### src/rtl/primos_pares_core.sv
// Registered 4-bit prime / even classifier with optional saturating event counters.
// Latency: 1 cycle from the sampling CLK edge to PRIMOS/PARES/VALID (and counters).
// Backpressure: none; a sample is taken on every edge with EN = 1, EN = 0 holds the flags.
//
// Optional feature macro: PRIMOS_PARES_CNT_EN
//   defined   -> CNT_PRIMOS / CNT_PARES count prime / even samples since reset, saturating.
//   undefined -> no counter registers; CNT_PRIMOS / CNT_PARES are tied to zero.
module primos_pares_core #(
  parameter int CNT_W = 8
) (
  input  logic             CLK,
  input  logic             RST,
  input  logic             EN,
  input  logic             D,
  input  logic             C,
  input  logic             B,
  input  logic             A,
  output logic             PRIMOS,
  output logic             PARES,
  output logic             VALID,
  output logic [CNT_W-1:0] CNT_PRIMOS,
  output logic [CNT_W-1:0] CNT_PARES
);

  // Nibble under test, D is the MSB.
  logic [3:0] nibble;
  logic       is_prime;
  logic       is_even;

  assign nibble = {D, C, B, A};

  // Classic two-output truth table: prime set {2,3,5,7,11,13}, even means LSB clear.
  always_comb begin
    is_prime = 1'b0;
    is_even  = ~A;
    case (nibble)
      4'd2, 4'd3, 4'd5, 4'd7, 4'd11, 4'd13: is_prime = 1'b1;
      default:                              is_prime = 1'b0;
    endcase
  end

  // Flag registers: reset wins over EN, EN = 0 holds the flags but drops VALID.
  always_ff @(posedge CLK) begin
    if (RST) begin
      PRIMOS <= 1'b0;
      PARES  <= 1'b0;
      VALID  <= 1'b0;
    end else begin
      VALID <= EN;
      if (EN) begin
        PRIMOS <= is_prime;
        PARES  <= is_even;
      end
    end
  end

`ifdef PRIMOS_PARES_CNT_EN
  localparam logic [CNT_W-1:0] CNT_MAX = {CNT_W{1'b1}};
  localparam logic [CNT_W-1:0] CNT_ONE = {{(CNT_W-1){1'b0}}, 1'b1};

  logic [CNT_W-1:0] cnt_primos_q;
  logic [CNT_W-1:0] cnt_pares_q;

  // Event counters: both may step on the same sample (N = 2); they stick at all-ones.
  always_ff @(posedge CLK) begin
    if (RST) begin
      cnt_primos_q <= '0;
      cnt_pares_q  <= '0;
    end else if (EN) begin
      if (is_prime && (cnt_primos_q != CNT_MAX)) begin
        cnt_primos_q <= cnt_primos_q + CNT_ONE;
      end
      if (is_even && (cnt_pares_q != CNT_MAX)) begin
        cnt_pares_q <= cnt_pares_q + CNT_ONE;
      end
    end
  end

  assign CNT_PRIMOS = cnt_primos_q;
  assign CNT_PARES  = cnt_pares_q;
`else
  // Counter-less build: outputs exist for a uniform port list but carry no state.
  assign CNT_PRIMOS = '0;
  assign CNT_PARES  = '0;
`endif

endmodule

### config.mk
export PLATFORM = ihp-sg13g2
export DESIGN_NAME = primos_pares_core
export DESIGN_NICKNAME = d
export VERILOG_FILES = /design/src/rtl/primos_pares_core.sv
export SDC_FILE = /design/constraint.sdc
export NUM_CORES = 1
export LEC_CHECK = 0
export ABC_AREA = 1
export BUFFER_PORTS_ARGS = -buffer_cell sg13g2_buf_2
export CAP_MARGIN = 20
export CORE_AREA = 30 30 93 96
export DETAILED_ROUTE_END_ITERATION = 10
export DIE_AREA = 0 0 123 126
export PLACE_DENSITY_LB_ADDON = 0.05
export SETUP_SLACK_MARGIN = 0.1
export SYNTH_ARGS = -nofsm -noshare
export SYNTH_HDL_FRONTEND = slang
export SYNTH_SLANG_ARGS = --single-unit
### constraint.sdc
create_clock -name CLK -period 0.8 [get_ports CLK]
set_input_delay 0.16 -clock CLK [delete_from_list [all_inputs] [get_ports CLK]]
set_output_delay 0.16 -clock CLK [all_outputs]
set_load 0.02 [all_outputs]
==> results.cfg <==
[critical_path]
crit_chain = buf_2
cp-start-kind = flop
r2r_setup_slack_ps = 360
end_kind = output pin
r2r_start = PARES
critical-path-top-delay-family = flip-flops
r2r_cells = 2
cp_slowest_stage_delay_ps = 190
r2r-end = PARES
worst_ep_arrival_time_ps = 420
path_depth = 1
worstPathMaxFanout = 2
cp_num_buf_inv = 1
critPathKind = flop to output pin
slowest_stage = dfrbpq_1
startpoint = PRIMOS
endpoint = PRIMOS
required_ps = 640

[drt]
viasPerCell = 3.27
drt_iter0_drc = 11
top_layer = Metal3
wl_per_cell_um = 25.7
wl_metal3_um = 718
wl_um = 1310
first_pass_iters = 2
dr_wl_metal4_um = 0
drcViolationCount = 0
vias = 167
drt-metal2-wl_um = 590
ant_nets = 0

[grt]
grt_pass1_vias = 217
grt_antenna_before_repair = 0
grt_max_degree = 4
grt_pass1_wl_um = 1720
overflow = 0
globalRouteTotalUtil_pct = 1.26

[floorplanning]
die_w_um = 123
die_area_um2 = 15500
start_util_pct = 10.2
pin_count = 26
die_h_um = 126
num_rows = 17
tap_cells = 0
core_um2 = 4010

[final_layout]
postLayoutCellArea_um2 = 530
area_growth_syn_to_layout_pct = 29.8
final_cells = 51
final_nets = 59
seqCellArea_um2 = 147
fillers = 316
multiInputGateArea_um2 = 102
n_antenna_cell = 0
layout-drive-gt1-share_pct = 29.4

[cts]
cts_max_level = 1
cts_buffers = 3
ctsResizeCount = 0
cts_tree = built
path_clk_slew_ps = 30
clock_latency_ps = 130
clockRootBuffer = buf_2
cts_buffer_depth = 2
cts_sinks = 3
hold_buffers = 0
cts_setup_buffers = 0

[sta]
fmax_ghz = 1.72
finalClockSkew_ps = 0
slew_viol_final = 0
drv_fanout = 0
slew_headroom_pct = 96.4
setup_viol = 0
hold_viol = 0
post-route-period-util_pct = 72.9
tns_ps = 0
worstMarginPinSlew_ps = 91.5
fin_crit_ps = 583
rsz0062_at_grt = false

[yosys]
yosysUniqueCellTypes = 13
synth.ff_latch_count = 3
yosys_warnings = 1
synth.avg_cell_area_um2 = 11.0
syn-instance-count = 37
syn_area_um2 = 408
ys_seq_area_share_pct = 36.0

[min_path]
hold_class = input port to flop

[place]
portBuffers = 9
place_congestion = 0.510
place_inst = 47
dp_hpwl_um = 1220
dpl_cell_area_um2 = 497

[run_status]
status = finished, final reports clean

[power_and_ir_drop]
peakVddDrop_mv = 1.35
leakagePower_nw = 215
p_per_area_nw_per_um2 = 776

[flow_run]
max-cap-violations = 0
cell usage after synthesis:
cell / instances / area, um^2
buf_1: 16 / 116
nand2_1: 7 / 50.8
dfrbpq_1: 3 / 147
inv_1: 2 / 10.9
a21oi_1: 1 / 9.07
inv_2: 1 / 7.26
inv_4: 1 / 10.9
nand3_1: 1 / 9.07
nand3b_1: 1 / 12.7
nor2_2: 1 / 10.9
o21ai_1: 1 / 9.07
tiehi: 1 / 7.26
tielo: 1 / 7.26
worst min-delay path by stage:
| stage | startpoint | to | depth (start not counted) |
|---|---|---|---|
| after global placement | RST | VALID | 2 |
| after detailed placement | RST | VALID | 2 |
| after floorplan | RST | VALID | 1 |
| after CTS | RST | VALID | 2 |
| final | RST | VALID | 2 |
| after global routing | RST | VALID | 2 |
layer usage:
metal | global-route usage, % | vias to the layer above
Metal5 | 0 | -
Metal4 | 0 | 0
Metal3 | 2.45 | 0
Metal2 | 2.57 | 62
Metal1 | - | 105
cells in the final DEF, fill, tap and decap left out:
cell,instances
inv_2,1
dfrbpq_1,3
nand3_1,1
nand2_1,7
buf_2,12
tiehi,3
inv_1,3
inv_4,1
a21oi_1,1
tielo,16
o21ai_1,1
nor2_2,1
nand3b_1,1
stage by stage:
step           setup slack [ps]  total power [W]  utilization (%)  hold slack (ps)
2_1_floorplan               325         0.000278                -              218
3_5_place_dp                223         0.000287             12.4              310
6_report                    217         0.000411             13.2              165
4_1_cts                     196         0.000412             13.2              165
3_3_place_gp                224         0.000287             12.4              312
5_1_grt                     178         0.000440             13.2              163
cell families after synthesis:
logic type / after synthesis / synth area share [%]
flops: 3 / 36.0
buf+inv: 20 / 35.6
other cells: 2 / 3.56
simple gates: 10 / 20.4
compound gates: 2 / 4.44
power by group:
group | internal (W) | switching [W]
combinational | 0.0000182 | 0.0000559
clock | 0.0000767 | 0.0000454
sequential | 0.000212 | 0.00000205
total | 0.000307 | 0.000103
flip-flops by register name (all words and copies together), names as in the netlist:
register,cells
PARES,1
PRIMOS,1
VALID,1
layout make-up:
cell class | count | area share (%)
Sequential cell | 3 | 27.7
Tie cell | 19 | 26.0
Timing Repair Buffer | 9 | 15.4
Multi-Input combinational cell | 12 | 19.2
Clock buffer | 3 | 5.14
Clock inverter | 1 | 1.03
Inverter | 4 | 5.48
(Power assumes the default switching activity.)
